## config.mk

```make
export PLATFORM = ihp-sg13g2
export DESIGN_NAME = sgmii_link_ctrl
export DESIGN_NICKNAME = d
export VERILOG_FILES = /design/src/rtl/sgmii_link_ctrl_pkg.sv /design/src/rtl/sgmii_sync2.sv /design/src/rtl/sgmii_link_ctrl.sv
export SDC_FILE = /design/constraint.sdc
export NUM_CORES = 1
export LEC_CHECK = 0
export ABC_AREA = 1
export BUFFER_PORTS_ARGS = -buffer_cell sg13g2_buf_2
export CORE_ASPECT_RATIO = 1.1
export CORE_MARGIN = 35
export CORE_UTILIZATION = 62
export CTS_CLUSTER_SIZE = 6
export DETAILED_ROUTE_END_ITERATION = 16
export PLACE_DENSITY = 0.91
export SETUP_SLACK_MARGIN = 0.02
export SLEW_MARGIN = 10
export SYNTH_ARGS = -nofsm -noshare
export SYNTH_HDL_FRONTEND = slang
export SYNTH_SLANG_ARGS = --single-unit
```

## constraint.sdc

```tcl
create_clock -name CLK -period 3.85 [get_ports CLK]
set_input_delay 0.5775 -clock CLK [delete_from_list [all_inputs] [get_ports CLK]]
set_output_delay 0.5775 -clock CLK [all_outputs]
set_load 0.05 [all_outputs]
```

## src/rtl/sgmii_link_ctrl_pkg.sv

```systemverilog
// Shared definitions for the SGMII link bring-up controller.
package sgmii_link_ctrl_pkg;

  typedef enum logic [2:0] {
    ST_HOLD      = 3'd0,
    ST_WAIT_LOCK = 3'd1,
    ST_WAIT_SYNC = 3'd2,
    ST_QUALIFY   = 3'd3,
    ST_UP        = 3'd4,
    ST_DROP      = 3'd5
  } state_e;

  localparam logic [1:0] SPD_10M  = 2'b00;
  localparam logic [1:0] SPD_100M = 2'b01;
  localparam logic [1:0] SPD_1G   = 2'b10;

  localparam int LINK_STATUS_BIT = 0;
  localparam int LINK_SYNC_BIT   = 1;

  // The reserved speed code falls back to 1G.
  function automatic logic [1:0] speed_sel(input logic [1:0] req);
    case (req)
      SPD_10M:  return SPD_10M;
      SPD_100M: return SPD_100M;
      SPD_1G:   return SPD_1G;
      default:  return SPD_1G;
    endcase
  endfunction

  function automatic int max_int(input int a, input int b);
    if (a > b) return a;
    else return b;
  endfunction

endpackage

```

## src/rtl/sgmii_sync2.sv

```systemverilog
// Parameterized-width two-flop synchronizer with async active-high clear.
module sgmii_sync2 #(
  parameter int W = 1
) (
  input  logic         clk,
  input  logic         rst,
  input  logic [W-1:0] d,
  output logic [W-1:0] q
);

  logic [W-1:0] meta_r;
  logic [W-1:0] sync_r;

  // Two back-to-back capture stages.
  always_ff @(posedge clk or posedge rst) begin
    if (rst) begin
      meta_r <= {W{1'b0}};
      sync_r <= {W{1'b0}};
    end else begin
      meta_r <= d;
      sync_r <= meta_r;
    end
  end

  assign q = sync_r;

endmodule

```

## src/rtl/sgmii_link_ctrl.sv

```systemverilog
// SGMII PCS/PMA bring-up sequencer: reset hold, PLL lock wait, sync wait,
// debounced link qualification and teardown, with retry accounting.
module sgmii_link_ctrl
  import sgmii_link_ctrl_pkg::*;
#(
  parameter int RST_HOLD_CYC = 1250,
  parameter int LOCK_TMO_CYC = 125000,
  parameter int SYNC_TMO_CYC = 1250000,
  parameter int DEBOUNCE_CYC = 125
) (
  input  logic        CLK,
  input  logic        RST,
  input  logic        FORCE_RESET,
  input  logic [1:0]  SPEED_REQ,
  input  logic        TX_PLL_LOCKED,
  input  logic        RX_PLL_LOCKED,
  input  logic [15:0] STATUS_VECTOR,
  output logic        SGMII_RESET,
  output logic [1:0]  SGMII_LINK,
  output logic        LINK_UP,
  output logic [7:0]  RETRY_CNT,
  output logic [2:0]  STATE
);

  localparam int MAX_CYC = max_int(max_int(RST_HOLD_CYC, LOCK_TMO_CYC),
                                   max_int(SYNC_TMO_CYC, DEBOUNCE_CYC));
  localparam int TMR_W = $clog2(MAX_CYC) + 1;

  localparam logic [TMR_W-1:0] HOLD_LAST = TMR_W'(RST_HOLD_CYC - 1);
  localparam logic [TMR_W-1:0] LOCK_LAST = TMR_W'(LOCK_TMO_CYC - 1);
  localparam logic [TMR_W-1:0] SYNC_LAST = TMR_W'(SYNC_TMO_CYC - 1);
  // The cycle that triggered QUALIFY/DROP is the first of the debounce run.
  localparam logic [TMR_W-1:0] DEB_LAST  = TMR_W'(DEBOUNCE_CYC - 2);
  localparam logic [TMR_W-1:0] TMR_MAX   = {TMR_W{1'b1}};

  logic [3:0]       raw_s;
  logic [3:0]       sync_s;
  logic             locks_ok_s;
  logic             status_ok_s;
  logic             link_good_s;
  logic             unused_status_s;
  state_e           state_r;
  state_e           state_nx_s;
  logic             retry_inc_s;
  logic             restart_s;
  logic [TMR_W-1:0] timer_r;
  logic [7:0]       retry_cnt_r;
  logic             sgmii_reset_r;
  logic             link_up_r;
  logic [1:0]       sgmii_link_r;

  assign raw_s = {TX_PLL_LOCKED, RX_PLL_LOCKED,
                  STATUS_VECTOR[LINK_SYNC_BIT], STATUS_VECTOR[LINK_STATUS_BIT]};
  assign unused_status_s = ^STATUS_VECTOR[15:2];

  sgmii_sync2 #(.W(4)) u_sync (
    .clk (CLK),
    .rst (RST),
    .d   (raw_s),
    .q   (sync_s)
  );

  assign locks_ok_s  = sync_s[3] & sync_s[2];
  assign status_ok_s = sync_s[1] & sync_s[0];
  assign link_good_s = locks_ok_s & status_ok_s;

  // Next-state selection; FORCE_RESET overrides every other transition.
  always_comb begin
    state_nx_s  = state_r;
    retry_inc_s = 1'b0;
    if (FORCE_RESET) begin
      state_nx_s = ST_HOLD;
    end else begin
      case (state_r)
        ST_HOLD: begin
          if (timer_r == HOLD_LAST) state_nx_s = ST_WAIT_LOCK;
          else state_nx_s = ST_HOLD;
        end
        ST_WAIT_LOCK: begin
          if (locks_ok_s) begin
            state_nx_s = ST_WAIT_SYNC;
          end else if (timer_r == LOCK_LAST) begin
            state_nx_s  = ST_HOLD;
            retry_inc_s = 1'b1;
          end else begin
            state_nx_s = ST_WAIT_LOCK;
          end
        end
        ST_WAIT_SYNC: begin
          if (!locks_ok_s) begin
            state_nx_s = ST_HOLD;
          end else if (status_ok_s) begin
            state_nx_s = ST_QUALIFY;
          end else if (timer_r == SYNC_LAST) begin
            state_nx_s  = ST_HOLD;
            retry_inc_s = 1'b1;
          end else begin
            state_nx_s = ST_WAIT_SYNC;
          end
        end
        ST_QUALIFY: begin
          if (!link_good_s) state_nx_s = ST_WAIT_SYNC;
          else if (timer_r == DEB_LAST) state_nx_s = ST_UP;
          else state_nx_s = ST_QUALIFY;
        end
        ST_UP: begin
          if (!locks_ok_s) state_nx_s = ST_HOLD;
          else if (!link_good_s) state_nx_s = ST_DROP;
          else state_nx_s = ST_UP;
        end
        ST_DROP: begin
          if (link_good_s) state_nx_s = ST_UP;
          else if (timer_r == DEB_LAST) state_nx_s = ST_HOLD;
          else state_nx_s = ST_DROP;
        end
        default: begin
          state_nx_s = ST_HOLD;
        end
      endcase
    end
  end

  assign restart_s = FORCE_RESET | (state_nx_s != state_r);

  // State, shared timer, retry counter and all registered outputs.
  always_ff @(posedge CLK or posedge RST) begin
    if (RST) begin
      state_r       <= ST_HOLD;
      timer_r       <= {TMR_W{1'b0}};
      retry_cnt_r   <= 8'd0;
      sgmii_reset_r <= 1'b1;
      link_up_r     <= 1'b0;
      sgmii_link_r  <= SPD_1G;
    end else begin
      state_r       <= state_nx_s;
      sgmii_reset_r <= (state_nx_s == ST_HOLD);
      link_up_r     <= (state_nx_s == ST_UP) || (state_nx_s == ST_DROP);
      if (restart_s) timer_r <= {TMR_W{1'b0}};
      else if (timer_r != TMR_MAX) timer_r <= timer_r + TMR_W'(1'b1);
      else timer_r <= timer_r;
      if (retry_inc_s && (retry_cnt_r != 8'hFF)) retry_cnt_r <= retry_cnt_r + 8'd1;
      else retry_cnt_r <= retry_cnt_r;
      // First HOLD cycle (timer at zero) is the only load point for the speed.
      if ((state_r == ST_HOLD) && (timer_r == {TMR_W{1'b0}})) sgmii_link_r <= speed_sel(SPEED_REQ);
      else sgmii_link_r <= sgmii_link_r;
    end
  end

  assign SGMII_RESET = sgmii_reset_r;
  assign SGMII_LINK  = sgmii_link_r;
  assign LINK_UP     = link_up_r;
  assign RETRY_CNT   = retry_cnt_r;
  assign STATE       = state_r;

endmodule

```

Word level (Yosys, flattened, before mapping)
Cells that the tools add are included.
{"block": "totals", "out_inout_bits": 15, "register_bits": 45, "word_cells": 61, "input_bits": 23}
{"block": "classes", "mux": 24, "addsub": 2, "bitwise_logic": 4, "n_eq_ne": 15, "n_reduce_logical": 8}
{"op": "$mux W22", "count": 2}
{"op": "$add A22 B1 Y22 const B", "count": 1}
{"op": "$eq A22 B11 Y1 const B", "count": 1}
{"op": "$eq A22 B17 Y1 const B", "count": 1}
{"op": "$eq A22 B21 Y1 const B", "count": 1}
{"op": "$eq A22 B7 Y1 const B", "count": 1}
{"op": "$logic_not A22 Y1", "count": 1}
{"op": "$ne A22 B22 Y1 const B", "count": 1}
{"op": "$mux W3", "count": 6}
{"op": "$pmux W3 S6", "count": 1}
{"op": "$eq A3 B3 Y1 const B", "count": 4}
{"op": "$mux W1", "count": 9}
{"op": "$add A8 B1 Y8 const B", "count": 1}
{"op": "$mux W2", "count": 4}
{"op": "$ne A8 B8 Y1 const B", "count": 1}
{"op": "$eq A3 B2 Y1 const B", "count": 2}
{"op": "$logic_not A3 Y1", "count": 2}
{"op": "$pmux W2 S2", "count": 1}
{"op": "$and A1 B1 Y1", "count": 3}
{"op": "$eq A3 B1 Y1 const B", "count": 1}
{"op": "$ne A3 B3 Y1", "count": 1}
{"op": "$eq A2 B1 Y1 const B", "count": 1}
{"op": "$logic_and A1 B1 Y1", "count": 2}
{"op": "$logic_not A2 Y1", "count": 1}
{"op": "4 further kinds", "count": 4}

Depth between registers and ports, before layout
Gate-level depths: netlist of run 1.
{"block": "logic_depth", "depth_word": 9, "mapped_depth": 15, "mapped_depth_nobuf": 14}

By module
A second synthesis of run 1 with hierarchy kept.
{"block": "unflattened", "cells_unflattened": 315, "area_unflattened_um2": 4447.1}
{"mod": "sgmii_link_ctrl", "instances": 1, "cells_each": 306, "area_each_um2": 4047.9, "seq_area_each_um2": 1763.6}
{"mod": "sgmii_sync2", "instances": 1, "cells_each": 9, "area_each_um2": 399.2, "seq_area_each_um2": 391.9}

Least setup slack after synthesis of run 1
Ideal clock, no wire load.
{"block": "synth_timing", "path_type": "reg2reg", "start": "register timer_r[1]", "end": "register timer_r[14]", "period_less_slack_ps": 1481, "path_buffers": 2, "stages_incl_launch_ff": 13, "arrival_time_ps": 1364, "t_required_ps": 3732, "path_slack_ps": 2369, "setup_ps": 118, "cell_sequence": "dfrbpq_1 -> nand3_1 -> nor2_2 -> nand3_1 -> nor3_2 -> nand3_1 -> nor3_2 -> nand3_1 -> buf_4 -> buf_8 -> nand2_1 -> nand2_1 -> nor2b_1"}
{"block": "synth_via", "elab_chain_cells": 9, "word_cells_on_any_way": 23, "cone_classes": "1 x add/sub; 6 x eq/ne; 14 x mux; 1 x bitwise; 1 x reduce/logical"}
{"element": "from (decl)", "line": "sgmii_link_ctrl.sv:46", "text": "logic [TMR_W-1:0] timer_r;"}
{"element": "from (signal assigned)", "line": "sgmii_link_ctrl.sv:129", "text": "timer_r <= {TMR_W{1'b0}};"}
{"element": "from (signal assigned)", "line": "sgmii_link_ctrl.sv:138", "text": "if (restart_s) timer_r <= {TMR_W{1'b0}};"}
{"element": "from (signal assigned)", "line": "sgmii_link_ctrl.sv:139", "text": "else if (timer_r != TMR_MAX) timer_r <= timer_r + TMR_W'(1'b1);"}
{"element": "$eq A22 B21 Y1", "line": "sgmii_link_ctrl.sv:94", "text": "end else if (timer_r == SYNC_LAST) begin"}
{"element": "$mux W2", "line": "sgmii_link_ctrl.sv:94"}
{"element": "$mux W2", "line": "sgmii_link_ctrl.sv:92", "text": "end else if (status_ok_s) begin"}
{"element": "$mux W2", "line": "sgmii_link_ctrl.sv:90", "text": "if (!locks_ok_s) begin"}
{"element": "$pmux W3 S6", "line": "sgmii_link_ctrl.sv:74", "text": "case (state_r)"}
{"element": "$mux W3", "line": "sgmii_link_ctrl.sv:71", "text": "if (FORCE_RESET) begin"}
{"element": "$ne A3 B3 Y1", "line": "sgmii_link_ctrl.sv:123", "text": "assign restart_s = FORCE_RESET | (state_nx_s != state_r);"}
{"element": "$or A1 B1 Y1", "line": "sgmii_link_ctrl.sv:123"}
{"element": "$mux W22 or $reduce_bool A2 Y1 (tied branches)"}
Parallel ways exist; a longest one is shown, timed or not. The select of a mux whose other input is x is not followed.
A chain may end at the register's enable or synchronous reset.

Worst setup path after layout of run 1
{"block": "layout_timing", "start": "register timer_r[1]", "end": "register timer_r[10]"}
Same word-level chain as after synthesis.

==> results.json, run 1 <==
{
  "cp_slowest_stage_delay_ns": 0.27,
  "clkSlewWorstSetupHoldPaths_ns": 0.05,
  "postSynthCellCount": 320,
  "layout_common_cells": "nand2_1 (71), inv_1 (54), dfrbpq_1 (44)",
  "ant_nets": 0,
  "gp_congestion": 0.5005,
  "post-place-ws_ns": 1.776,
  "drt_first_pass_iters": 4,
  "hold_class": "reg -> reg",
  "layout.nets": 383,
  "h-tree-depth": 3,
  "critical_path_required_ns": 3.95,
  "grt_pass1_vias": 2057,
  "dieArea_mm2": 0.02392,
  "synth_compound_area_share_pct": 4.988,
  "critPathMaxFanout": 8,
  "yosysWarnings": 1,
  "grt_max_degree": 9,
  "num_antenna_cells": 0,
  "drc": 0,
  "syn_area_per_cell_um2": 13.87,
  "drv_slew": 0,
  "wire_per_inst_um": 21.84,
  "cts_tree": "done",
  "grt_usage_pct": 4.452,
  "fin_crit_ns": 2.133,
  "startpoint_type": "flip-flop",
  "synthMuxAreaShare_pct": 0,
  "tap-cell-count": 0,
  "synthSimpleGateAreaFrac_pct": 36.10,
  "port_buffers": 23,
  "arrival_ns": 2.23,
  "fin_crit_sh_pct": 55.39,
  "postCtsSetupBuffers": 0,
  "critPathCaptureType": "flip-flop",
  "die_w_um": 150.7,
  "power.density_mw_per_mm2": 181.3,
  "fp.coreArea_mm2": 0.006666,
  "grt_pass1_wl_um": 12410,
  "row_count": 22,
  "setup_viol": 0,
  "synth_seq_area_share_pct": 48.57,
  "viasPerCell": 6.044,
  "synth_comb_area_leader": "simple AND/OR/NAND/NOR gates",
  "rsz0062_at_grt": "no",
  "syn_to_final_growth_pct": 7.850,
  "synth_cell_types": 24,
  "clock_skew_ns": 0.007435,
  "cellLeakagePower_nw": 140.5,
  "holdBufCountCts": 0,
  "drt_iter0_markers": 142,
  "ir_drop_mv": 1.690,
  "status": "finished clean",
  "final_hold_viol_count": 0,
  "synth_top_area_share_pct": 48.57,
  "crit_chain": "nand3_1, nor2_2, nand3_1, nor3_2, nand3_1, nor3_2, nand3_1, buf_1, buf_1, nand2_1, nand2_1, a21oi_1",
  "drive_above_1_share_pct": 10.77,
  "postLayoutCellArea_mm2": 0.004786,
  "ys_seq_elements": 44,
  "fin_ws_ns": 1.717,
  "yosysTopAreaCell": "dfrbpq_1",
  "synthesis.nets": 343,
  "nFillCells": 308,
  "cts_root_buf": "buf_4",
  "overflow": 0,
  "synth_area_leaders": "dfrbpq_1 (49%), nand2_1 (12%), nor2_1 (6.4%), inv_1 (6.1%), nand3_1 (6.1%)",
  "cp_common_cell": "nand3_1",
  "num_io_pins": 38,
  "crit_type": "reg -> reg",
  "cap_violations": 0,
  "synth_ff_type": "dfrbpq_1",
  "synth_xor_area_share_pct": 1.962,
  "max_freq_mhz": 468.9,
  "clock_sinks": 44,
  "final_common_cell": "nand2_1",
  "clk_latency_ns": 0.23,
  "syn_area_mm2": 0.004438,
  "tns_ns": 0,
  "drv_fanout": 0,
  "die_h_um": 158.7,
  "worstMarginPinSlew_ns": 0.3202,
  "cts_made_buffers": 9,
  "postRouteWirelength_um": 7905,
  "dp_hpwl_um": 6271,
  "antenna_found_initial": 0,
  "cts_resized": 0,
  "start_util_pct": 66.58,
  "clk_path_buf_depth": 2,
  "slew-limit-headroom_pct": 87.23,
  "slowest_stage": "nand3_1",
  "placed_cell_area_mm2": 0.004634,
  "vias": 2188
}
==> cells by family after synthesis <==
family / after synthesis
xor+xnor: 6
flops: 44
simple gates: 190
buf+inv: 56
compound gates: 24
==> state kept, by name, summed over array words and instances, names as in the netlist <==
signal / cells
timer_r: 22
RETRY_CNT: 8
u_sync.meta_r: 4
u_sync.q: 4
SGMII_LINK: 2
STATE: 2
LINK_UP: 1
SGMII_RESET: 1
==> synthesized netlist by cell type, types with 5 or more instances <==
cell type  number
o21ai_1         7
nor2_1         39
inv_1          50
nand4_1        14
nand3_1        30
nand2b_1        5
nand2_1        71
xnor2_1         5
nor2b_1         6
dfrbpq_1       44
a21oi_1        16
nor3_1         12
==> worst paths after layout <==
path | slack, ns | cells after the start | start | endpoint
max reg2reg | 1.72 | 12 | timer_r[1] | timer_r[10]
max in group asynchronous | 2.50 | 5 | RST | timer_r[3]
min in group asynchronous | 0.55 | 2 | RST | timer_r[17]
max | 1.72 | 12 | timer_r[1] | timer_r[10]
min reg2reg | 0.19 | 0 | u_sync.meta_r[2] | u_sync.q[2]
min | 0.19 | 0 | u_sync.meta_r[2] | u_sync.q[2]
==> power by group <==
group / internal (W) / switching [W]
sequential: 0.000625 / 0.00000426
clock: 0.0000891 / 0.000103
combinational: 0.0000135 / 0.0000328
total: 0.000728 / 0.000140
==> critical path: cells and delay by family (launching register included) <==
kind	cells	cell delay, ns
DFF	1	0.23
AOI/OAI and AO/OA	1	0.08
buffers and inverters	2	0.32
and+or+nand+nor	9	1.37
==> area by class of cell <==
cell class	instances	area [µm²]	share of cell area (%)
multi-input cells	220	1911	39.92
inverters	51	279.4	5.838
clock buffers	9	130.6	2.729
flip-flops and latches	44	2156	45.03
clock inverters	4	21.77	0.4549
repair buffers	34	288.5	6.027
==> metal layers <==
| layer | up-vias | part of all wire, % | wire (µm) | global-route usage (%) |
|---|---|---|---|---|
| Metal4 | 2 | 5.8 | 459 | 0.1626 |
| Metal5 | - | 0.14 | 11 | 0 |
| Metal1 | 1150 | - | - | - |
| Metal3 | 90 | 41 | 3229 | 6.546 |
| Metal2 | 946 | 53 | 4205 | 11.53 |
==> per-stage QoR <==
step           power [W]  util [%]  hold slack (ns)  std cells
6_report       0.0008677     71.80           0.1947        362
4_1_cts        0.0008724     71.80           0.1948        362
5_1_grt        0.0008907     71.80           0.1952        362
3_5_place_dp   0.0006844     69.52           0.1863        349
2_1_floorplan  0.0006691         -           0.1836        320
3_3_place_gp   0.0006818     69.52           0.1849        349
(Power assumes the default switching activity.)
==> run 2: changes to the inputs <==
--- a/config.mk
+++ b/config.mk
@@ -5,14 +5,14 @@
 export SDC_FILE = /design/constraint.sdc
 export NUM_CORES = 1
 export LEC_CHECK = 0
-export ABC_AREA = 1
+export ABC_AREA = 0
 export BUFFER_PORTS_ARGS = -buffer_cell sg13g2_buf_2
 export CORE_ASPECT_RATIO = 1.1
 export CORE_MARGIN = 35
-export CORE_UTILIZATION = 62
+export CORE_UTILIZATION = 51
 export CTS_CLUSTER_SIZE = 6
 export DETAILED_ROUTE_END_ITERATION = 16
-export PLACE_DENSITY = 0.91
+export PLACE_DENSITY = 0.81
 export SETUP_SLACK_MARGIN = 0.02
 export SLEW_MARGIN = 10
 export SYNTH_ARGS = -nofsm -noshare
==> constraint.sdc (replaced) <==
create_clock -name CLK -period 1.91 [get_ports CLK]
set_input_delay 0.2865 -clock CLK [delete_from_list [all_inputs] [get_ports CLK]]
set_output_delay 0.2865 -clock CLK [all_outputs]
set_load 0.05 [all_outputs]
==> run 2 against run 1 <==
  * Sequential share of layout area is 2.2 points higher
  * Count of clock-buffer cells in the layout stayed put
  * Non-clock buffer count is 5 higher
  * Power is 98% higher
  * Sequential power is 100% higher
  * Critical path depth is 5 lower
  * First-iteration DRC count is 42% lower
  * Die area is 7.3% higher
  * Largest cell class unchanged
  * Highest routed layer is now Metal4
==> results.json, run 2 <==
{
  "cts_made_buffers": 9,
  "synth_cell_types": 26,
  "fin_crit_ns": 1.696,
  "power.density_mw_per_mm2": 376.1,
  "synth.most_common_cell": "dfrbpq_1",
  "postRouteWirelength_um": 6818,
  "tap-cell-count": 0,
  "port_buffers": 23,
  "ir_drop_mv": 4.438,
  "yosysWarnings": 1,
  "hold_depth": 1,
  "reg2reg_slack_ns": 0.21,
  "synth_area_leaders": "dfrbpq_1 (52%), nand4_1 (4.5%), a21oi_1 (4.2%), nor2_1 (3.7%), mux2_1 (3.5%)",
  "postLayoutCellArea_mm2": 0.004561,
  "ys_seq_elements": 44,
  "grt_pass1_wl_um": 10760,
  "drv_slew": 0,
  "postCtsSetupBuffers": 0,
  "holdBufCountCts": 0,
  "stdcell_count": 284,
  "grt_max_degree": 9,
  "yosysTopAreaCell": "dfrbpq_1",
  "hp-start": "RX_PLL_LOCKED",
  "clk_path_buf_depth": 2,
  "layout_common_cells": "dfrbpq_1 (44), buf_2 (27), nor2_1 (21)",
  "tns_ns": 0,
  "dp_hpwl_um": 5307,
  "worstMarginPinSlew_ns": 0.2992,
  "r2r-end": "timer_r[9]",
  "critPathCaptureType": "flip-flop",
  "grt_pass1_vias": 1799,
  "min_to": "u_sync.meta_r[2]",
  "clock_skew_ns": 0.002881,
  "viasPerCell": 6.525,
  "critPathMaxFanout": 8,
  "reg2reg_depth": 7,
  "start_util_pct": 53.19,
  "clk_latency_ns": 0.22,
  "rsz0062_at_grt": "no",
  "drt_iter0_markers": 82,
  "fp.coreArea_mm2": 0.007795,
  "ant_nets": 0,
  "whs_ns": 0.1510,
  "clock_sinks": 44,
  "power_w": 0.001715,
  "vias": 1853,
  "synthesis.nets": 264,
  "slew-limit-headroom_pct": 88.07,
  "gp_congestion": 0.4995,
  "max_freq_mhz": 589.6,
  "layout.nets": 305,
  "status": "finished clean",
  "final_hold_viol_count": 0,
  "row_count": 24,
  "cts_resized": 0,
  "num_io_pins": 38,
  "setup_viol": 0,
  "postSynthCellCount": 241,
  "syn_area_per_cell_um2": 17.20,
  "fin_crit_sh_pct": 88.79,
  "largest_reg_flops": 22,
  "antenna_found_initial": 0,
  "drive_above_1_share_pct": 13.03,
  "die_w_um": 156.0,
  "clkSlewWorstSetupHoldPaths_ns": 0.04,
  "critical_path_required_ns": 2.02,
  "ys_top_cells_by_count": "dfrbpq_1 (44), nor2_1 (21), a21oi_1 (19), nand4_1 (17), nand2_1 (16)",
  "dp.cells": 271,
  "cellLeakagePower_nw": 219.3,
  "arrival_ns": 1.80,
  "synth_seq_area_share_pct": 51.99,
  "hold_class": "in -> reg",
  "synth_top_area_share_pct": 51.99,
  "drc": 0,
  "timing.rr.start": "timer_r[13]",
  "startpoint_type": "flip-flop",
  "dieArea_mm2": 0.02567,
  "drt_first_pass_iters": 4,
  "final_common_cell": "dfrbpq_1",
  "grt_usage_pct": 3.656,
  "wire_per_inst_um": 24.01,
  "num_antenna_cells": 0,
  "top_register": "timer_r",
  "crit_type": "reg -> reg",
  "h-tree-depth": 3,
  "cts_root_buf": "buf_4",
  "placed_cell_area_mm2": 0.004409,
  "drv_fanout": 0,
  "cap_violations": 0,
  "syn_to_final_growth_pct": 10.02,
  "synth_ff_type": "dfrbpq_1",
  "die_h_um": 164.6,
  "overflow": 0,
  "nFillCells": 425,
  "syn_area_mm2": 0.004146,
  "cts_tree": "done"
}
[run 2: changes by cell type in the layout (fill, tap and decap cells not counted), sizes merged, moves of 6 or more]
cell | previous run | this run
and3 | 0 | 6
and4 | 1 | 9
mux2 | 0 | 8
nand2 | 71 | 16
inv | 55 | 14
nand3 | 30 | 10
and2 | 0 | 11
nor2 | 41 | 21
[run 2: critical path, stage by stage (launching register included)]
cell,delay (ns)
dfrbpq_1,0.23
nor4_1,0.30
and3_1,0.22
nand3_1,0.16
a221oi_1,0.20
or4_1,0.24
buf_2,0.17
nor3_1,0.06
[run 2: kinds of logic after synthesis]
kind of cell | count (synthesis) | share of synthesized area (%)
AOI/OAI and AO/OA | 31 | 7.658
xor gates and xnor gates | 14 | 4.902
buffers and inverters | 19 | 2.976
DFF | 44 | 51.99
muxes | 8 | 3.501
and+or+nand+nor | 125 | 28.97
[run 2: layer usage]
metal   vias up  wire length (µm)  GRT usage [%]
Metal4        0               186              0
Metal2      831              3638          9.346
Metal5        -                 0              0
Metal3       35              2993          5.683
Metal1      987                 -              -
[run 2: report_power, final]
part           switching (W)  internal [W]
sequential         0.0000102       0.00126
clock               0.000195      0.000179
combinational      0.0000454     0.0000249
total               0.000250       0.00146
[run 2: worst max-delay path by stage]
stage / start / to
after floorplan: STATE[0] / timer_r[14]
after global placement: timer_r[13] / timer_r[15]
after detailed placement: timer_r[13] / timer_r[15]
after CTS: timer_r[13] / timer_r[0]
after global routing: timer_r[13] / timer_r[0]
final: timer_r[13] / timer_r[9]
[run 2: per-stage QoR]
step	worst slack [ns]	utilization, %
3_5_place_dp	0.1979	56.56
4_1_cts	0.1855	58.52
3_3_place_gp	0.2152	56.56
6_report	0.2141	58.52
2_1_floorplan	0.3828	-
5_1_grt	0.08497	58.52
[run 2: area by class of cell]
class / count / area (µm²) / area share (%)
Sequential cell: 44 / 2156 / 47.26
Clock inverter: 4 / 21.77 / 0.4773
Clock buffer: 9 / 130.6 / 2.864
Multi-Input combinational cell: 178 / 1867 / 40.93
Timing Repair Buffer: 39 / 332.0 / 7.279
Inverter: 10 / 54.43 / 1.193
==> run 3: changes to the inputs <==
--- a/config.mk
+++ b/config.mk
@@ -9,10 +9,10 @@
 export BUFFER_PORTS_ARGS = -buffer_cell sg13g2_buf_2
 export CORE_ASPECT_RATIO = 1.1
 export CORE_MARGIN = 35
-export CORE_UTILIZATION = 51
+export CORE_UTILIZATION = 40
 export CTS_CLUSTER_SIZE = 6
 export DETAILED_ROUTE_END_ITERATION = 16
-export PLACE_DENSITY = 0.81
+export PLACE_DENSITY = 0.65
 export SETUP_SLACK_MARGIN = 0.02
 export SLEW_MARGIN = 10
 export SYNTH_ARGS = -nofsm -noshare
==> constraint.sdc (replaced) <==
create_clock -name CLK -period 1.88 [get_ports CLK]
set_input_delay 0.282 -clock CLK [delete_from_list [all_inputs] [get_ports CLK]]
set_output_delay 0.282 -clock CLK [all_outputs]
set_load 0.05 [all_outputs]
==> run 3 against run 2 <==
  * Via count rose by 1.0%
  * Largest power group unchanged
  * Count of clock-buffer cells in the layout unchanged
  * Non-clock buffer count rose by 2
  * Sequential cell count unchanged
  * Combinational power up 3.1%
  * Sequential share of layout area shrank 0.35 points
  * Critical path depth did not move
  * Power grew 2.0%
  * Cell area is 0.76% higher
  * Critical endpoint is now timer_r[14]
  * Setup slack worse by 0.019 ns
  * Sequential power about the same
  * Clock skew rose by 0.0031 ns
==> results.json, run 3 (synthesized netlist as in run 2, its figures left out) <==
{
  "num_io_pins": 38,
  "drt_first_pass_iters": 4,
  "startpoint_type": "flip-flop",
  "grt_usage_pct": 3.309,
  "final_common_cell": "dfrbpq_1",
  "start_util_pct": 41.90,
  "die_h_um": 176.8,
  "clk_path_buf_depth": 2,
  "placed_cell_area_mm2": 0.004422,
  "wire_per_inst_um": 25.28,
  "fin_crit_ns": 1.685,
  "status": "finished clean",
  "final_hold_viol_count": 0,
  "drt_iter0_markers": 125,
  "setup_viol": 0,
  "critical_path_required_ns": 1.99,
  "cts_root_buf": "buf_4",
  "ant_nets": 0,
  "row_count": 27,
  "cellLeakagePower_nw": 347.9,
  "max_freq_mhz": 593.4,
  "grt_max_degree": 9,
  "vias": 1872,
  "power.density_mw_per_mm2": 380.8,
  "clkSlewWorstSetupHoldPaths_ns": 0.04,
  "critPathMaxFanout": 8,
  "fp.coreArea_mm2": 0.009896,
  "grt_pass1_wl_um": 11200,
  "critPathCaptureType": "flip-flop",
  "wl_metal3_um": 3187,
  "cap_violations": 0,
  "ir_drop_mv": 3.571,
  "fin_crit_sh_pct": 89.63,
  "cts_tree": "done",
  "worstMarginPinSlew_ns": 0.3039,
  "drive_above_1_share_pct": 13.29,
  "holdBufCountCts": 0,
  "postLayoutCellArea_mm2": 0.004596,
  "num_antenna_cells": 0,
  "dieArea_mm2": 0.02953,
  "tap-cell-count": 0,
  "die_w_um": 167.1,
  "gp_congestion": 0.5075,
  "rsz0062_at_grt": "no",
  "drc": 0,
  "postRouteWirelength_um": 7231,
  "hold_class": "in -> reg",
  "cts_resized": 0,
  "clk_latency_ns": 0.23,
  "metal2_length_um": 3861,
  "drv_slew": 0,
  "crit_type": "reg -> reg",
  "h-tree-depth": 3,
  "largest_reg_flops": 22,
  "clock_sinks": 44,
  "layout.nets": 307,
  "dp_hpwl_um": 5611,
  "slew-limit-headroom_pct": 87.88,
  "reg2reg_slack_ns": 0.19,
  "clock_skew_ns": 0.006024,
  "port_buffers": 23,
  "cts_made_buffers": 9,
  "viasPerCell": 6.545,
  "postCtsSetupBuffers": 0,
  "top_register": "timer_r",
  "grt_pass1_vias": 1820,
  "layout_common_cells": "dfrbpq_1 (44), buf_2 (26), nor2_1 (21)",
  "tns_ns": 0,
  "syn_to_final_growth_pct": 10.85,
  "antenna_found_initial": 0,
  "drv_fanout": 0,
  "arrival_ns": 1.79,
  "overflow": 0,
  "dr_wl_metal4_um": 182
}
[run 3: layout make-up]
cell class,count,area [µm²]
inverters,10,54.43
clock buffers,9,130.6
multi-input cells,178,1889
flip-flops and latches,44,2156
fillers,594,5300
repair buffers,41,344.7
clock inverters,4,21.77
[run 3: path summary, 6_finish.rpt]
check / from / endpoint / depth (start not counted)
hold / removal: RX_PLL_LOCKED / u_sync.meta_r[2] / 1
setup reg to reg: timer_r[13] / timer_r[14] / 7
setup / recovery: timer_r[13] / timer_r[14] / 7
max in group asynchronous: RST / SGMII_LINK[0] / 4
min in group asynchronous: RST / timer_r[0] / 2
hold reg to reg: u_sync.meta_r[1] / u_sync.q[1] / 0
[run 3: worst max-delay path, stage by stage (launching register included)]
cell and delay [ns]:
dfrbpq_1 0.23, nor4_1 0.27, and3_1 0.21, nand3_1 0.16
a221oi_1 0.19, or4_1 0.21, buf_1 0.21, nor3_1 0.08
[run 3: through the flow]
stage	power [W]	cells	setup WS [ns]	hold WS (ns)	util, %
6_report	0.001750	286	0.1949	0.1390	46.44
5_1_grt	0.001803	286	0.05368	0.1070	46.44
4_1_cts	0.001769	286	0.1468	0.1266	46.22
3_5_place_dp	0.001380	273	0.1722	0.1864	44.68
3_3_place_gp	0.001378	273	0.2161	0.1852	44.68
2_1_floorplan	0.001353	241	0.3528	0.1836	-
[run 3: layer usage]
metal / up-vias / GRT usage (%) / share of wire (%)
Metal5: - / 0 / 0
Metal2: 845 / 8.413 / 53
Metal3: 38 / 5.168 / 44
Metal4: 0 / 0 / 2.5
Metal1: 989 / - / -
[run 3: report_power, final]
group	internal [W]	switching, W
registers	0.00128	0.00000970
logic	0.0000254	0.0000471
clock network	0.000182	0.000205
total	0.00149	0.000262
